**config.mk**
```make
export PLATFORM = asap7
export DESIGN_NAME = sm3_pad_core
export DESIGN_NICKNAME = d
export VERILOG_FILES = /design/src/rtl/sm3_pkg.sv /design/src/rtl/sm3_len_cntr.sv /design/src/rtl/sm3_pad_core.sv
export SDC_FILE = /design/constraint.sdc
export NUM_CORES = 1
export LEC_CHECK = 0
export BUFFER_PORTS_ARGS = -buffer_cell BUFx4_ASAP7_75t_R
export CORE_ASPECT_RATIO = 1.25
export CORE_MARGIN = 1.5
export CORE_UTILIZATION = 40
export CORNER = WC
export CTS_BUF_LIST = BUFx8_ASAP7_75t_R BUFx16f_ASAP7_75t_R
export CTS_CLUSTER_DIAMETER = 30
export CTS_CLUSTER_SIZE = 28
export DETAILED_ROUTE_END_ITERATION = 10
export GPL_TIMING_DRIVEN = 0
export HOLD_SLACK_MARGIN = 8.0
export PLACE_DENSITY = 0.66
export SETUP_SLACK_MARGIN = 15.0
export SYNTH_ARGS = -nofsm -noshare
export SYNTH_HDL_FRONTEND = slang
export SYNTH_HIERARCHICAL = 1
export SYNTH_MINIMUM_KEEP_SIZE = 0
export SYNTH_SLANG_ARGS = --single-unit
```
**constraint.sdc**
```tcl
# times in ps, capacitances in fF
create_clock -name clk -period 2370 [get_ports clk]
set_clock_uncertainty 15 [all_clocks]
set_input_delay 0 -clock clk [delete_from_list [all_inputs] [get_ports clk]]
set_output_delay 0 -clock clk [all_outputs]
set_load 0.5 [all_outputs]
```
**src/rtl/sm3_pkg.sv**
```systemverilog
// sm3_pkg: shared types and constants for the SM3 message padder.
package sm3_pkg;

   typedef enum logic [2:0] {IDLE, MSG, PAD1, ZERO, LEN_HI, LEN_LO} sm3_pad_st_e;

   localparam int          SM3_BLK_WORDS  = 16;
   localparam logic [31:0] SM3_PAD_WORD   = 32'h8000_0000;
   localparam logic [3:0]  SM3_LEN_HI_IDX = 4'd14;
   localparam logic [3:0]  SM3_LEN_LO_IDX = 4'd15;

   // Valid-byte mask is MSB-contiguous, so the byte count is its popcount.
   function automatic logic [2:0] vb_to_k(input logic [3:0] vb);
      return 3'(vb[3]) + 3'(vb[2]) + 3'(vb[1]) + 3'(vb[0]);
   endfunction

endpackage

```
**src/rtl/sm3_len_cntr.sv**
```systemverilog
// sm3_len_cntr: message bit-length accumulator, wraps modulo 2^LEN_W.
module sm3_len_cntr #(
   parameter int LEN_W = 64
) (
   input  logic             clk,
   input  logic             rst_n,
   input  logic             clr_i,
   input  logic             add32_i,
   input  logic             add8k_i,
   input  logic [2:0]       k_i,
   output logic [LEN_W-1:0] len_o
);

   logic [LEN_W-1:0] len_q, len_d;

   always_comb
      len_d = clr_i ? '0
                    : len_q + (add32_i ? LEN_W'(32) : '0) + (add8k_i ? LEN_W'({k_i, 3'b000}) : '0);

   always_ff @(posedge clk) begin
      if (!rst_n) len_q <= '0;
      else        len_q <= len_d;
   end

   assign len_o = len_q;

endmodule

```
**src/rtl/sm3_pad_core.sv**
```systemverilog
// sm3_pad_core: SM3 message padder; streams message words out as padded 512-bit
// blocks with the 0x80 marker, zero fill and the 64-bit bit-length trailer.
module sm3_pad_core
   import sm3_pkg::*;
#(
   parameter int LEN_W = 64
) (
   input  logic        clk,
   input  logic        rst_n,
   input  logic [31:0] msg_inpt_d_i,
   input  logic        msg_inpt_vld_i,
   input  logic        msg_inpt_lst_i,
   input  logic [3:0]  msg_inpt_vld_byte_i,
   output logic        msg_inpt_rdy_o,
   output logic [31:0] pad_otpt_d_o,
   output logic        pad_otpt_vld_o,
   output logic        pad_otpt_lst_o,
   input  logic        pad_otpt_rdy_i
);

   localparam int IDX_W = $clog2(SM3_BLK_WORDS);

   sm3_pad_st_e      st_q, st_d, pad_nxt;
   logic [IDX_W-1:0] idx_q, idx_d, li;
   logic [31:0]      d_q, d_d, mask;
   logic             vld_q, vld_d, lst_q, lst_d;
   logic             ld, hs, acc, full;
   logic [2:0]       k;
   logic [LEN_W-1:0] len;

   assign ld             = !vld_q || pad_otpt_rdy_i;
   assign hs             = vld_q && pad_otpt_rdy_i;
   assign msg_inpt_rdy_o = rst_n && ld && (st_q == IDLE || st_q == MSG);
   assign acc            = msg_inpt_vld_i && msg_inpt_rdy_o;
   assign k              = vb_to_k(msg_inpt_vld_byte_i);
   assign full           = (k == 3'd4);
   assign mask           = {{8{msg_inpt_vld_byte_i[3]}}, {8{msg_inpt_vld_byte_i[2]}},
                            {8{msg_inpt_vld_byte_i[1]}}, {8{msg_inpt_vld_byte_i[0]}}};
   // Index of the word being loaded now: the held word leaves on a handshake.
   assign li             = idx_q + IDX_W'(vld_q);
   assign pad_nxt        = (li + 1'b1 == SM3_LEN_HI_IDX) ? LEN_HI : ZERO;

   sm3_len_cntr #(.LEN_W(LEN_W)) u_len (
      .clk     (clk),
      .rst_n   (rst_n),
      .clr_i   (hs && lst_q),
      .add32_i (acc && !msg_inpt_lst_i),
      .add8k_i (acc && msg_inpt_lst_i),
      .k_i     (k),
      .len_o   (len)
   );

   always_comb begin
      st_d  = st_q;
      d_d   = d_q;
      vld_d = vld_q;
      lst_d = lst_q;
      idx_d = idx_q + IDX_W'(hs);
      if (ld) begin
         lst_d = 1'b0;
         case (st_q)
            IDLE, MSG: begin
               vld_d = acc;
               if (acc) begin
                  // A full last word gets a zero marker shift, so it passes unchanged.
                  d_d  = msg_inpt_lst_i ? (msg_inpt_d_i & mask) | (SM3_PAD_WORD >> {k, 3'b000})
                                        : msg_inpt_d_i;
                  st_d = !msg_inpt_lst_i ? MSG : full ? PAD1 : pad_nxt;
               end
            end
            PAD1, ZERO: begin
               vld_d = 1'b1;
               d_d   = (st_q == PAD1) ? SM3_PAD_WORD : '0;
               st_d  = pad_nxt;
            end
            LEN_HI: begin
               vld_d = 1'b1;
               d_d   = len[LEN_W-1:32];
               st_d  = LEN_LO;
            end
            default: begin
               vld_d = !lst_q;
               lst_d = !lst_q && (li == SM3_LEN_LO_IDX);
               d_d   = lst_q ? d_q : len[31:0];
               st_d  = lst_q ? IDLE : LEN_LO;
            end
         endcase
      end
   end

   always_ff @(posedge clk) begin
      if (!rst_n) begin
         st_q  <= IDLE;
         idx_q <= '0;
         d_q   <= '0;
         vld_q <= 1'b0;
         lst_q <= 1'b0;
      end else begin
         st_q  <= st_d;
         idx_q <= idx_d;
         d_q   <= d_d;
         vld_q <= vld_d;
         lst_q <= lst_d;
      end
   end

   assign pad_otpt_d_o   = d_q;
   assign pad_otpt_vld_o = vld_q;
   assign pad_otpt_lst_o = lst_q;

endmodule

```
# Yosys cells after proc, flatten, opt, wreduce, memory -nomap -nowiden
# Index checks and enable logic that the tools add are counted.
[word_totals]
inputBits = 41
regBits = 105
wordCells = 63
output_inout_bits = 35
[op_classes]
bitwise_logic = 3
eq_ne = 9
n_addsub = 8
reduce_logical = 21
mux = 15
shift = 1
[ops]
columns = ["op", "n"]
rows = [
  ["adder 64 bit", 2],
  ["2-to-1 mux 32 bit", 4],
  ["one-hot mux 32 bit (3 select lines)", 1],
  ["bitwise AND 32 bit", 1],
  ["bitwise OR 32 bit", 1],
  ["right shift 32 x 6 -> 32 bit (first input constant)", 1],
  ["2-to-1 mux 3 bit", 5],
  ["2-to-1 mux 6 bit", 2],
  ["one-hot mux 3 bit (3 select lines)", 1],
  ["adder 4 x 1 -> 4 bit", 2],
  ["== test 4 bit (second input constant)", 2],
  ["logical AND 1 bit", 8],
  ["== test 3 x 2 -> 1 bit (second input constant)", 2],
  ["== test 3 bit (second input constant)", 2],
  ["OR reduction 2 bit", 3],
  ["OR reduction 5 bit", 1],
  ["adder 4 x 1 -> 4 bit (second input constant)", 1],
  ["inequality test 4 x 1 -> 1 bit (second input constant)", 1],
  ["adder 2 x 1 -> 3 bit", 1],
  ["adder 3 x 1 -> 3 bit", 1],
  ["== test 3 x 1 -> 1 bit (second input constant)", 1],
  ["zero test 1 bit", 3],
  ["zero test 3 bit", 1],
  ["AND reduction 3 bit", 1],
  ["8 further kinds", 9],
]

# Depth between registers and ports, before layout
# Gate-level depths: netlist of run 1.
[logic_depth]
ltp_word = 9
mapped_depth = 17
ltp_nobuf = 14

# Cells and area by module
# The synthesis of run 1 kept the hierarchy.
[by_module_without_submodules]
columns = ["module", "area_each_um2", "n_inst", "cells_per_inst", "seq_area_each_um2"]
rows = [
  ["sm3_len_cntr", 48.712, 1, 396, 17.788],
  ["sm3_pad_core", 43.230, 1, 368, 11.956],
]

# Worst setup path after synthesis of run 1
# No wires, ideal clock.
[synth_path]
kind = "reg-to-reg"
startpoint = "register st_q[1]"
endpoint = "register u_len.len_q[60], in the netlist u_len/len_o[60]"
n_path_buf = 3
setup_slack_ps = 1480.7
required_time_ps = 2326.8
t_arrival_ps = 846.1
period_less_slack_ps = 889.3
path_stages_with_launch = 17
setup_time_ps = 28.2
path_cell_list = "DFFHQNx1 BUFx12f AND2x4 AND3x1 BUFx2 AND3x1 AND2x2 FAx1 INVx1 FAx1 MAJx2 OR3x1 BUFx2 OR4x1 OR3x1 XNOR2x2 AND2x2"
[synth_between]
elab_chain_len = 8
word_cells_on_any_way = 11
classes_between = "2 x add/sub; 1 x eq/ne; 2 x mux; 6 x reduce/logical"
[synth_rtl]
columns = ["element", "line_no", "text"]
rows = [
  ["start, declared", "sm3_pad_core.sv:23", "sm3_pad_st_e st_q, st_d, pad_nxt;"],
  ["start signal, assigned", "sm3_pad_core.sv:99", "st_q <= st_d;"],
  ["== test 3 x 1 -> 1 bit or zero test 3 bit (tied branches)", "sm3_pad_core.sv:33", "assign msg_inpt_rdy_o = rst_n && ld && (st_q == IDLE || st_q == MSG);"],
  ["logical OR 1 bit *", "sm3_pad_core.sv:33", ""],
  ["logical AND 1 bit *", "sm3_pad_core.sv:33", ""],
  ["named net msg_inpt_rdy_o", "sm3_pad_core.sv:14", "output logic msg_inpt_rdy_o,"],
  ["logical AND 1 bit *", "sm3_pad_core.sv:34", "assign acc = msg_inpt_vld_i && msg_inpt_rdy_o;"],
  ["logical AND 1 bit", "sm3_pad_core.sv:47", ".add32_i (acc && !msg_inpt_lst_i),"],
  ["2-to-1 mux 6 bit", "sm3_len_cntr.sv:18", ": len_q + (add32_i ? LEN_W'(32) : '0) + (add8k_i ? LEN_W'({k_i, 3'b000}) : '0);"],
  ["adder 64 bit", "sm3_len_cntr.sv:18", ""],
  ["adder 64 bit *", "sm3_len_cntr.sv:18", ""],
  ["end signal, assigned", "sm3_len_cntr.sv:22", "else len_q <= len_d;"],
  ["end, declared", "sm3_len_cntr.sv:14", "logic [LEN_W-1:0] len_q, len_d;"],
]
# Mark *: on every way through the listed nets, which the timed path passes. The rest lies on a longest branch.
# A chain may end at the register's enable or synchronous reset.

# Worst setup path after layout of run 1
[layout_path]
startpoint = "register st_q[1]"
endpoint = "register u_len.len_q[60], in the netlist u_len/len_o[60]"
[layout_between]
elab_chain_len = 8
word_cells_on_any_way = 11
classes_between = "2 x add/sub; 1 x eq/ne; 2 x mux; 6 x reduce/logical"
[layout_rtl]
columns = ["element", "line_no"]
rows = [
  ["== test 3 x 1 -> 1 bit or zero test 3 bit (tied branches)", "sm3_pad_core.sv:33"],
  ["logical OR 1 bit *", "sm3_pad_core.sv:33"],
  ["logical AND 1 bit *", "sm3_pad_core.sv:33"],
  ["logical AND 1 bit *", "sm3_pad_core.sv:34"],
  ["logical AND 1 bit", "sm3_pad_core.sv:47"],
  ["2-to-1 mux 6 bit", "sm3_len_cntr.sv:18"],
  ["adder 64 bit", "sm3_len_cntr.sv:18"],
  ["adder 64 bit *", "sm3_len_cntr.sv:18"],
]
# Mark *: on every way between the ends. The rest lies on a longest branch, timed or not.

==> run_results.csv, run 1 <==
group,metric,value,unit
status,status,"complete, no violations",
critical_path,timing.critical_path.max_delay_family,"simple AND/OR/NAND/NOR gates",
die,die_x,16.6,um
yosys,yosysTopAreaCell,"DFFHQNx1",
final_layout,nets,902,
timing,fin_crit_sh,41.4,%
power,p_sw,21.7,uW
cts,cts_buffers,9,
final_layout,antennaDiodeCount,0,
flow_run,cap_violations,0,
timing,layout_min_cycle_time,982,ps
global_routing,grt_util_all_layers,7.76,%
critical_path,cp_max_fo,10,
power,swShare,24.5,%
place,port_buffers,74,
route,drcViolationCount,0,
yosys,synth_warnings,33,
route,avgRoutedWirePerCell,2.21,um
yosys,netlist.area_leader.share,32.4,%
place,place_ws,1357,ps
route,drt-total-wl,2180,um
die,io_pins,76,
critical_path,cp-end-kind,"register",
global_routing,grt_pass1_wl,3270,um
yosys,synth.yosys.seq_area_share,32.4,%
yosys,syn_area_per_cell,0.120,sq um
timing,setup_viol,0,
critical_path,cp.depth,16,
global_routing,grt_max_degree,17,
cts,clkLatencyLatePin,80,ps
timing,tns,0,ps
timing,rsz0062_at_grt,"no",
route,vias,6900,
cts,cts_tree,"done",
timing,hold_viol_final,0,
timing,slew_viol_final,0,
yosys,syn_area,91.9,sq um
cts,cts.clk_slew.worst_paths,29,ps
cts,cts-root-buf,"BUFx8",
timing,max_freq,1.02,GHz
cts,ctsResizeCount,0,
cts,cts_hold_buf,7,
power,p_total,88.7,uW
route,ant_nets,0,
route,route.m4.wl,149,um
route,dr.pass1.iters,4,
yosys,ys.flop_type,"DFFHQNx1",
place,hpwl,1740,um
timing,slew_headroom,40.0,%
die,core_area,226,sq um
global_routing,grt_pass1_vias,6054,
global_routing,overflow,0,
die,die_area,330,sq um
route,m3WireLength,1110,um
worst_hold_path,hold_depth,5,
yosys,async_flop_share,0,%
route,vias_per_cell,6.99,
timing,whs,14.7,ps
route,wl_m2,840,um
worst_hold_path,worstHoldPathType,"input port to register",
critical_path,cp.required,2416,ps
power,leakage,1540,nW
route,drt-initial-drc-count,159,
yosys,ys_top_cells_by_count,"INVx1 (110), DFFHQNx1 (102), AO21x1 (66), OR3x1 (48), OR2x2 (44)",
die,die_h,20.0,um
power,powerDensity,837,mW/mm^2
yosys,synth.area.top_cells,"DFFHQNx1 (32%), AO21x1 (6.3%), BUFx6f (5.2%), INVx1 (5.2%), XNOR2x2 (5.2%)",
power,p_int,65.5,uW
yosys,ys_seq_elements,102,
critical_path,crit_slowest_cell,"FAx1",
critical_path,slowest_delay,124,ps
timing,setup_slack,1388,ps
final_layout,syn_to_final_growth,15.3,%
yosys,netlist-cell-type-count,43,
place,placed_area,103,sq um
power,vdd_drop_max,0.276,mV
yosys,yosysMostFrequentCell,"INVx1",
final_layout,fin_area,106,sq um
timing,worst_pin_slew,192,ps
die,rows,62,
final_layout,drive_above_1_share,43.8,%
critical_path,crit_type,"register to register",
power,clkPwrFrac,31.0,%
place,gp_congestion,0.588,
critical_path,arrival,1028,ps
critical_path,crit_buf_inv,4,
cts,clock_sinks,102,
yosys,synth_cells,764,
power,pwr-share-seq,48.3,%
power,comb_power_share,20.7,%
die,initial_utilization,40.7,%
cts,post-cts-setup-buffers,0,
critical_path,reg2reg_depth,16,
cts,cts-htree-levels,3,
cts,cts_buffer_depth,2,
critical_path,critPathLaunchType,"register",
critical_path,path_cells,"BUFx12f > AND2x4 > AND3x1 > BUFx2 > AND3x1 > AND2x2 > FAx1 > INVx1 > FAx1 > MAJx2 > OR3x1 > BUFx2 > OR4x1 > OR3x1 > XNOR2x2 > AND2x2",
## final timing paths
kind                                 startpoint               to  slack [ps]
worst max-delay path                    st_q[1]  u_len/len_o[60]        1388
worst min-delay path             pad_otpt_rdy_i          st_q[1]          15
worst max register to register          st_q[1]  u_len/len_o[60]        1388
worst min register to register  u_len/len_o[32]  u_len/len_o[32]          88
## worst register-to-register path: stages (launching register included)
cell and delay, ps:
DFFHQNx1 99, BUFx12f 42, AND2x4 38, AND3x1 29
BUFx2 31, AND3x1 44, AND2x2 46, FAx1 124
INVx1 37, FAx1 44, MAJx2 56, OR3x1 61
BUFx2 57, OR4x1 94, OR3x1 69, XNOR2x2 50
AND2x2 28
## layout make-up
class | count | area, sq um
Buffer | 76 | 8.25
Clock buffer | 10 | 1.90
Clock inverter | 6 | 0.423
Fill cell | 1211 | 120
Inverter | 113 | 4.99
Multi-Input combinational cell | 472 | 48.9
Sequential cell | 102 | 29.7
Tap cell | 124 | 3.62
Tie cell | 3 | 0.131
Timing Repair Buffer | 81 | 8.06
## placed cells by master (no fill, tap or decap), types with 23 or more instances in the layout
cell / synthesis / final
INVx1: 110 / 112
DFFHQNx1: 102 / 102
BUFx4: 0 / 74
AO21x1: 66 / 66
OR3x1: 48 / 48
OR2x2: 44 / 44
BUFx2: 36 / 43
AND3x1: 38 / 38
OA21x2: 37 / 37
OA211x2: 35 / 35
AND2x2: 34 / 34
BUFx6f: 33 / 33
XNOR2x2: 30 / 30
OR4x1: 24 / 24
NAND2x1: 23 / 23
## power by group through the flow
stage / combinational, mW / sequential [mW] / clock (mW)
final: 0.0184 / 0.0428 / 0.0275
after global routing: 0.0191 / 0.0428 / 0.0292
after CTS: 0.0185 / 0.0428 / 0.0278
after detailed placement: 0.0183 / 0.0443 / 0
after global placement: 0.0182 / 0.0443 / 0
after floorplan: 0.0129 / 0.0442 / 0
## cell families after synthesis
family                   share of synthesized area, %
adder cells (fa/ha/maj)                         0.951
XOR/XNOR                                         6.50
AND/OR/NAND/NOR                                  25.7
flip-flops                                       32.4
other                                          0.0476
buffers and inverters                            14.4
AO/OA/AOI/OAI                                    20.1
## sequential cells by signal, indices dropped and copies added (netlist names)
name and flops:
u_len/len_o 61, pad_otpt_d_o 32, idx_q 4, st_q 3
pad_otpt_lst_o 1, pad_otpt_vld_o 1
## stage by stage
| stage | utilization [%] | instances |
|---|---|---|
| final | 46.9 | 987 |
| after global routing | 46.9 | 987 |
| after CTS | 46.9 | 987 |
| after detailed placement | 45.7 | 964 |
| after global placement | 45.7 | 964 |
| after floorplan | - | 766 |
## layer usage
metal | share of wire (%) | track usage, %
M2 | 38 | 17.3
M3 | 51 | 16.4
M4 | 6.8 | 1.49
M5 | 3.7 | 2.34
M6 | 0 | 0
M7 | 0 | 0
(Power assumes the default switching activity.)
==> inputs of run 2 (changes only) <==
--- a/config.mk
+++ b/config.mk
@@ -5,6 +5,7 @@
 export SDC_FILE = /design/constraint.sdc
 export NUM_CORES = 1
 export LEC_CHECK = 0
+export ABC_AREA = 1
 export BUFFER_PORTS_ARGS = -buffer_cell BUFx4_ASAP7_75t_R
 export CORE_ASPECT_RATIO = 1.25
 export CORE_MARGIN = 1.5
@@ -16,7 +17,7 @@
 export DETAILED_ROUTE_END_ITERATION = 10
 export GPL_TIMING_DRIVEN = 0
 export HOLD_SLACK_MARGIN = 8.0
-export PLACE_DENSITY = 0.66
+export PLACE_DENSITY = 0.68
 export SETUP_SLACK_MARGIN = 15.0
 export SYNTH_ARGS = -nofsm -noshare
 export SYNTH_HDL_FRONTEND = slang
==> constraint.sdc (replaced) <==
# times in ps, capacitances in fF
create_clock -name clk -period 890 [get_ports clk]
set_clock_uncertainty 15 [all_clocks]
set_input_delay 0 -clock clk [delete_from_list [all_inputs] [get_ports clk]]
set_output_delay 0 -clock clk [all_outputs]
set_load 0.5 [all_outputs]
==> run_results.csv, run 2 <==
group,metric,value,unit
yosys,synth.area.top_cells,"DFFHQNx1 (28%), AOI21x1 (8.5%), NOR2x1 (8.3%), OAI21x1 (7.1%), INVx1 (7.0%)",
flow_run,cap_violations,0,
place,port_buffers,74,
critical_path,cp-end-kind,"register",
yosys,netlist-cell-type-count,39,
route,dr.pass1.iters,4,
yosys,yosysMostFrequentCell,"INVx1",
power,p_total,236,uW
route,drt-total-wl,2530,um
yosys,synth_fa_ha_area_share,0.712,%
die,die_area,368,sq um
cts,clkLatencyLatePin,82,ps
power,powerDensity,1920,mW/mm^2
die,io_pins,76,
critical_path,cp.required,938,ps
route,m3WireLength,1350,um
global_routing,overflow,0,
route,wl_m2,947,um
power,comb_power_share,20.3,%
yosys,syn_area,104,sq um
final_layout,largest_reg_flops,61,
power,vdd_drop_max,0.802,mV
timing,worst_pin_slew,162,ps
yosys,async_flop_share,0,%
yosys,synth.yosys.seq_area_share,28.5,%
timing,hold_viol_final,0,
global_routing,grt_pass1_vias,7482,
final_layout,antennaDiodeCount,0,
timing,layout_min_cycle_time,842,ps
timing,tns,0,ps
critical_path,cp_max_fo,10,
worst_hold_path,worstHoldPathType,"input port to register",
critical_path,reg2reg_depth,18,
power,swShare,26.2,%
cts,cts-htree-levels,3,
timing,setup_viol,0,
die,initial_utilization,40.7,%
route,ant_nets,0,
cts,clock_sinks,102,
power,leakage,1480,nW
status,status,"complete, no violations",
route,drcViolationCount,0,
cts,cts-root-buf,"BUFx8",
yosys,synth_comb_area_leader,"simple AND/OR/NAND/NOR gates",
power,p_int,173,uW
final_layout,final_common_cell,"INVx1",
global_routing,grt_pass1_wl,3850,um
route,vias,8070,
die,rows,66,
critical_path,critPathLaunchType,"register",
critical_path,arrival,890,ps
final_layout,final_cell_mix,"INVx1 (169), DFFHQNx1 (102), NOR2x1 (97)",
yosys,netlist.area_leader.share,28.5,%
yosys,synth_warnings,33,
final_layout,drive_above_1_share,26.3,%
timing,max_freq,1.19,GHz
route,highest-signal-layer,"M5",
route,drt-initial-drc-count,127,
die,die_x,17.5,um
yosys,ys.flop_type,"DFFHQNx1",
die,core_area,257,sq um
critical_path,r2r-end,"u_len/len_o[44]",
cts,cts_buffers,9,
die,die_h,21.1,um
cts,cts.clk_slew.worst_paths,28,ps
critical_path,crit_type,"register to register",
cts,cts_tree,"done",
critical_path,critPathCapture,"u_len/len_o[44]",
timing,whs,12.3,ps
timing,slew_viol_final,0,
final_layout,syn_to_final_growth,17.5,%
yosys,synth_cells,938,
yosys,synth-xor-area-share,0.921,%
power,pwr-share-seq,48.7,%
route,route.m4.wl,158,um
place,gp_congestion,0.579,
timing,rsz0062_at_grt,"no",
final_layout,nets,1123,
global_routing,grt_util_all_layers,8.38,%
yosys,yosysTopAreaCell,"DFFHQNx1",
yosys,ys_seq_elements,102,
route,avgRoutedWirePerCell,2.08,um
critical_path,rrSetupSlack,48,ps
yosys,synth_compound_area_share,25.0,%
power,p_sw,61.9,uW
critical_path,worstSetupStartpoint,"st_q[2]",
global_routing,grt_max_degree,16,
route,vias_per_cell,6.64,
worst_hold_path,hp-start,"msg_inpt_d_i[31]",
cts,cts_buffer_depth,2,
timing,fin_crit_sh,94.6,%
power,clkPwrFrac,31.0,%
yosys,syn_area_per_cell,0.111,sq um
critical_path,r2r_start,"st_q[2]",
timing,slew_headroom,49.3,%
place,hpwl,2060,um
yosys,synth-simple-area-share,34.0,%
final_layout,postLayoutCoreUtil,47.8,%
yosys,ys_top_cells_by_count,"INVx1 (168), DFFHQNx1 (102), NOR2x1 (99), AOI21x1 (76)",
run 2: changes by cell type in the layout (fill, tap and decap cells not counted), moves of 34 or more:
cell     before  now
NOR2x1        9   97
NAND2x1      23   73
AOI21x1       6   76
INVx1       112  169
OAI21x1      21   64
OA211x2      35    1
OR2x2        44    3
run 2: worst max-delay path, cell delays in order, from the launching register on:
cell and delay [ps]:
DFFHQNx1 77, BUFx3 44, AND2x4 43, INVx2 26
BUFx4f 46, NOR2x1 34, AND3x4 50, AND2x2 37
FAx1 77, INVx1 36, FAx1 39, MAJx2 59
NOR2x2 31, AND2x4 44, INVx1 32, NOR2x2 39
NAND2x1 33, AOI21x1 22, OA21x2 36
run 2: worst min-delay path by stage:
stage                             to  slack (ps)  cells after the start
global placement            idx_q[0]          62                      3
CTS                 pad_otpt_d_o[31]           9                      5
detailed placement           st_q[0]          63                      4
floorplan                   idx_q[0]          19                      2
global route        pad_otpt_d_o[31]           8                      5
finish              pad_otpt_d_o[31]          12                      5
run 2: power by group through the flow:
stage,Combinational [mW],Sequential (mW),Clock (mW)
floorplan,0.0306,0.118,0
CTS,0.0479,0.115,0.0739
global route,0.0504,0.115,0.0771
finish,0.0479,0.115,0.0732
global placement,0.0446,0.119,0
detailed placement,0.0448,0.119,0
run 2: cells by family (layout without fill, tap and decap cells):
| family | Yosys count | after routing |
|---|---|---|
| other | 1 | 3 |
| XOR/XNOR | 6 | 6 |
| AND/OR/NAND/NOR | 360 | 360 |
| adder cells (fa/ha/maj) | 4 | 4 |
| flip-flops | 102 | 102 |
| AO/OA/AOI/OAI | 243 | 243 |
| buffers and inverters | 222 | 365 |
run 2: cell type report:
cell class | instances | area, sq um
Tap cell | 132 | 3.85
Fill cell | 1372 | 134
Inverter | 186 | 8.43
Sequential cell | 102 | 29.7
Tie cell | 3 | 0.131
Clock buffer | 11 | 2.07
Buffer | 36 | 2.95
Timing Repair Buffer | 128 | 11.5
Multi-Input combinational cell | 613 | 63.8
Clock inverter | 4 | 0.233
run 2: what timing repair did:
item                                    in CTS  in global routing
hold endpoints to repair                    40                  0
setup buffers                                3                  5
pin swaps                                    2                  2
resized for setup                            6                  2
endpoints found under the setup margin      26                 13
hold buffers                                46                  0
run 2: stage by stage:
| step | cell area [sq um] | setup WS, ps | instances |
|---|---|---|---|
| after floorplan | 105 | 39.3 | 940 |
| after global placement | 116 | -44.3 | 1146 |
| after detailed placement | 116 | -53.4 | 1146 |
| after CTS | 122 | 25.7 | 1210 |
| after global routing | 123 | 18.6 | 1215 |
| final | 123 | 47.8 | 1215 |
run 2: per-layer routing:
layer / vias up / global-route usage, %
M1: 3274 / -
M2: 4365 / 18.2
M3: 369 / 18.7
M4: 62 / 1.22
M5: 0 / 2.08
M6: 0 / 0
M7: - / 0
==> inputs of run 3 (changes only) <==
--- a/config.mk
+++ b/config.mk
@@ -5,7 +5,6 @@
 export SDC_FILE = /design/constraint.sdc
 export NUM_CORES = 1
 export LEC_CHECK = 0
-export ABC_AREA = 1
 export BUFFER_PORTS_ARGS = -buffer_cell BUFx4_ASAP7_75t_R
 export CORE_ASPECT_RATIO = 1.25
 export CORE_MARGIN = 1.5
==> constraint.sdc (replaced) <==
# times in ps, capacitances in fF
create_clock -name clk -period 890 [get_ports clk]
set_clock_uncertainty 15 [all_clocks]
set_input_delay 133.5 -clock clk [delete_from_list [all_inputs] [get_ports clk]]
set_output_delay 133.5 -clock clk [all_outputs]
set_load 0.5 [all_outputs]
==> run_results.csv, run 3 (synthesis gave the netlist of run 1 again) <==
group,metric,value,unit
status,status,"complete, no violations",
timing,setup_viol,0,
worst_hold_path,worstHoldPathType,"input port to register",
critical_path,r2r-end,"u_len/len_o[60]",
worst_hold_path,hp-start,"pad_otpt_rdy_i",
place,gp_congestion,0.578,
power,powerDensity,2160,mW/mm^2
global_routing,grt_max_degree,19,
die,initial_utilization,40.7,%
route,route.m4.wl,128,um
place,place_ws,-214,ps
place,port_buffers,74,
global_routing,grt_pass1_wl,3220,um
timing,layout_min_cycle_time,873,ps
die,die_area,330,sq um
route,dr.pass1.iters,4,
critical_path,critPathLaunchType,"register",
route,vias,6810,
timing,slew_headroom,54.3,%
critical_path,r2r_start,"st_q[1]",
final_layout,final_common_cell,"INVx1",
final_layout,largest_reg_flops,61,
critical_path,rrSetupSlack,17,ps
route,avgRoutedWirePerCell,2.12,um
cts,clkLatencyLatePin,81,ps
power,p_total,234,uW
die,core_area,226,sq um
critical_path,crit_slowest_cell,"DFFHQNx1",
route,wl_m2,799,um
place,hpwl,1690,um
die,die_h,20.0,um
flow_run,cap_violations,0,
timing,hold_viol_final,0,
route,drt-total-wl,2130,um
cts,clock_sinks,102,
route,ant_nets,0,
route,drt-initial-drc-count,138,
cts,cts_hold_buf,0,
cts,cts-root-buf,"BUFx8",
route,m3WireLength,1110,um
die,io_pins,76,
timing,max_freq,1.15,GHz
critical_path,cp-end-kind,"register",
global_routing,grt_pass1_vias,6266,
cts,cts_buffers,9,
timing,worst_pin_slew,146,ps
worst_hold_path,hold_depth,3,
cts,cts_buffer_depth,2,
timing,fin_crit_sh,98.1,%
critical_path,slowest_delay,92,ps
route,vias_per_cell,6.77,
cts,cts.clk_slew.worst_paths,30,ps
final_layout,nFillCells,1193,
critical_path,arrival,920,ps
final_layout,antennaDiodeCount,0,
critical_path,cp.required,937,ps
die,rows,62,
critical_path,cp_max_fo,6,
final_layout,nets,921,
die,die_x,16.6,um
critical_path,path_cells,"BUFx12 > AND2x4 > AND3x1 > BUFx3 > AND3x4 > AND2x4 > FAx1 > INVx1 > FAx1 > MAJx2 > OR3x1 > BUFx6f > OR4x1 > OR3x1 > XNOR2x2 > AND2x2",
worst_hold_path,whs_endpoint,"pad_otpt_lst_o",
cts,cts_tree,"done",
timing,slew_viol_final,0,
critical_path,reg2reg_depth,16,
power,vdd_drop_max,0.794,mV
final_layout,drive_above_1_share,45.9,%
critical_path,crit_type,"register to register",
final_layout,final_cell_mix,"INVx1 (106), DFFHQNx1 (102), BUFx4 (74)",
timing,setup_slack,17.0,ps
cts,cts-htree-levels,3,
timing,rsz0062_at_grt,"yes",
global_routing,grt_util_all_layers,7.60,%
route,drcViolationCount,0,
power,leakage,1590,nW
final_layout,syn_to_final_growth,17.8,%
global_routing,overflow,0,
## run 3: cell count changes in the layout (fill, tap and decap cells not counted), sizes merged, moves of 26 or more
cell / change
NOR2: -97
INV: -72
AOI21: -70
NAND2: -53
OAI21: -43
OR2: +42
OA211: +34
XNOR2: +32
NAND3: -26
## run 3: power breakdown
part	total [mW]	switching (mW)	leakage, nW	internal, mW
clock network	0.0723	0.0413	41.7	0.0310
registers	0.113	0.00133	264	0.112
logic	0.0478	0.0184	1280	0.0282
## run 3: through the flow
stage | area (sq um) | util, % | std cells | setup TNS, ps | hold slack [ps]
after floorplan | 92.6 | - | 766 | -991 | 81.3
after global placement | 104 | 45.9 | 964 | -6155 | 88.4
after detailed placement | 104 | 45.9 | 964 | -6298 | 89.7
after CTS | 107 | 47.4 | 990 | 0 | 84.3
after global routing | 108 | 47.9 | 1006 | -32.1 | 83.2
final | 108 | 47.9 | 1006 | 0 | 87.1
## run 3: timing repair
| action | in CTS | in global routing |
|---|---|---|
| pin swaps | 6 | 11 |
| endpoints found under the hold margin | 0 | 0 |
| setup buffers | 10 | 16 |
| endpoints found under the setup margin | 38 | 16 |
| resized for setup | 5 | 2 |
## run 3: worst max path at each step
stage / from / endpoint / slack, ps / cells after the start
3_5_place_dp: msg_inpt_vld_byte_i[1] / u_len/len_o[60] / -214 / 16
4_1_cts: st_q[1] / u_len/len_o[58] / 17 / 16
5_1_grt: st_q[1] / u_len/len_o[60] / -13 / 16
3_3_place_gp: msg_inpt_vld_byte_i[1] / u_len/len_o[60] / -213 / 16
6_report: st_q[1] / u_len/len_o[60] / 17 / 16
2_1_floorplan: msg_inpt_vld_byte_i[1] / u_len/len_o[60] / -80 / 15
## run 3: cell type report
cell class                      instances  area [sq um]  area share [%]
Multi-Input combinational cell        472          49.1            45.3
Sequential cell                       102          29.7            27.5
Timing Repair Buffer                  100          9.51            8.77
Buffer                                 76          8.33            7.68
Inverter                              113          5.47            5.05
Tap cell                              124          3.62            3.34
Clock buffer                            9          1.57            1.45
Clock inverter                          7         0.875           0.807
Tie cell                                3         0.131           0.121
## run 3: worst max-delay path, delay by kind of cell, from the launching register on
family	cells	cell delay (ps)
flip-flops	1	92
AND/OR/NAND/NOR	8	363
buffers and inverters	4	150
XOR/XNOR	1	49
adder cells (fa/ha/maj)	3	182
## run 3: per-layer routing
layer	vias to the layer above	global-route usage, %	part of all wire [%]
M2	3662	16.1	37
M3	318	16.6	52
M6	0	0	0
M4	71	1.13	6.0
M1	2759	-	-
M7	-	0	0
M5	0	2.78	4.1
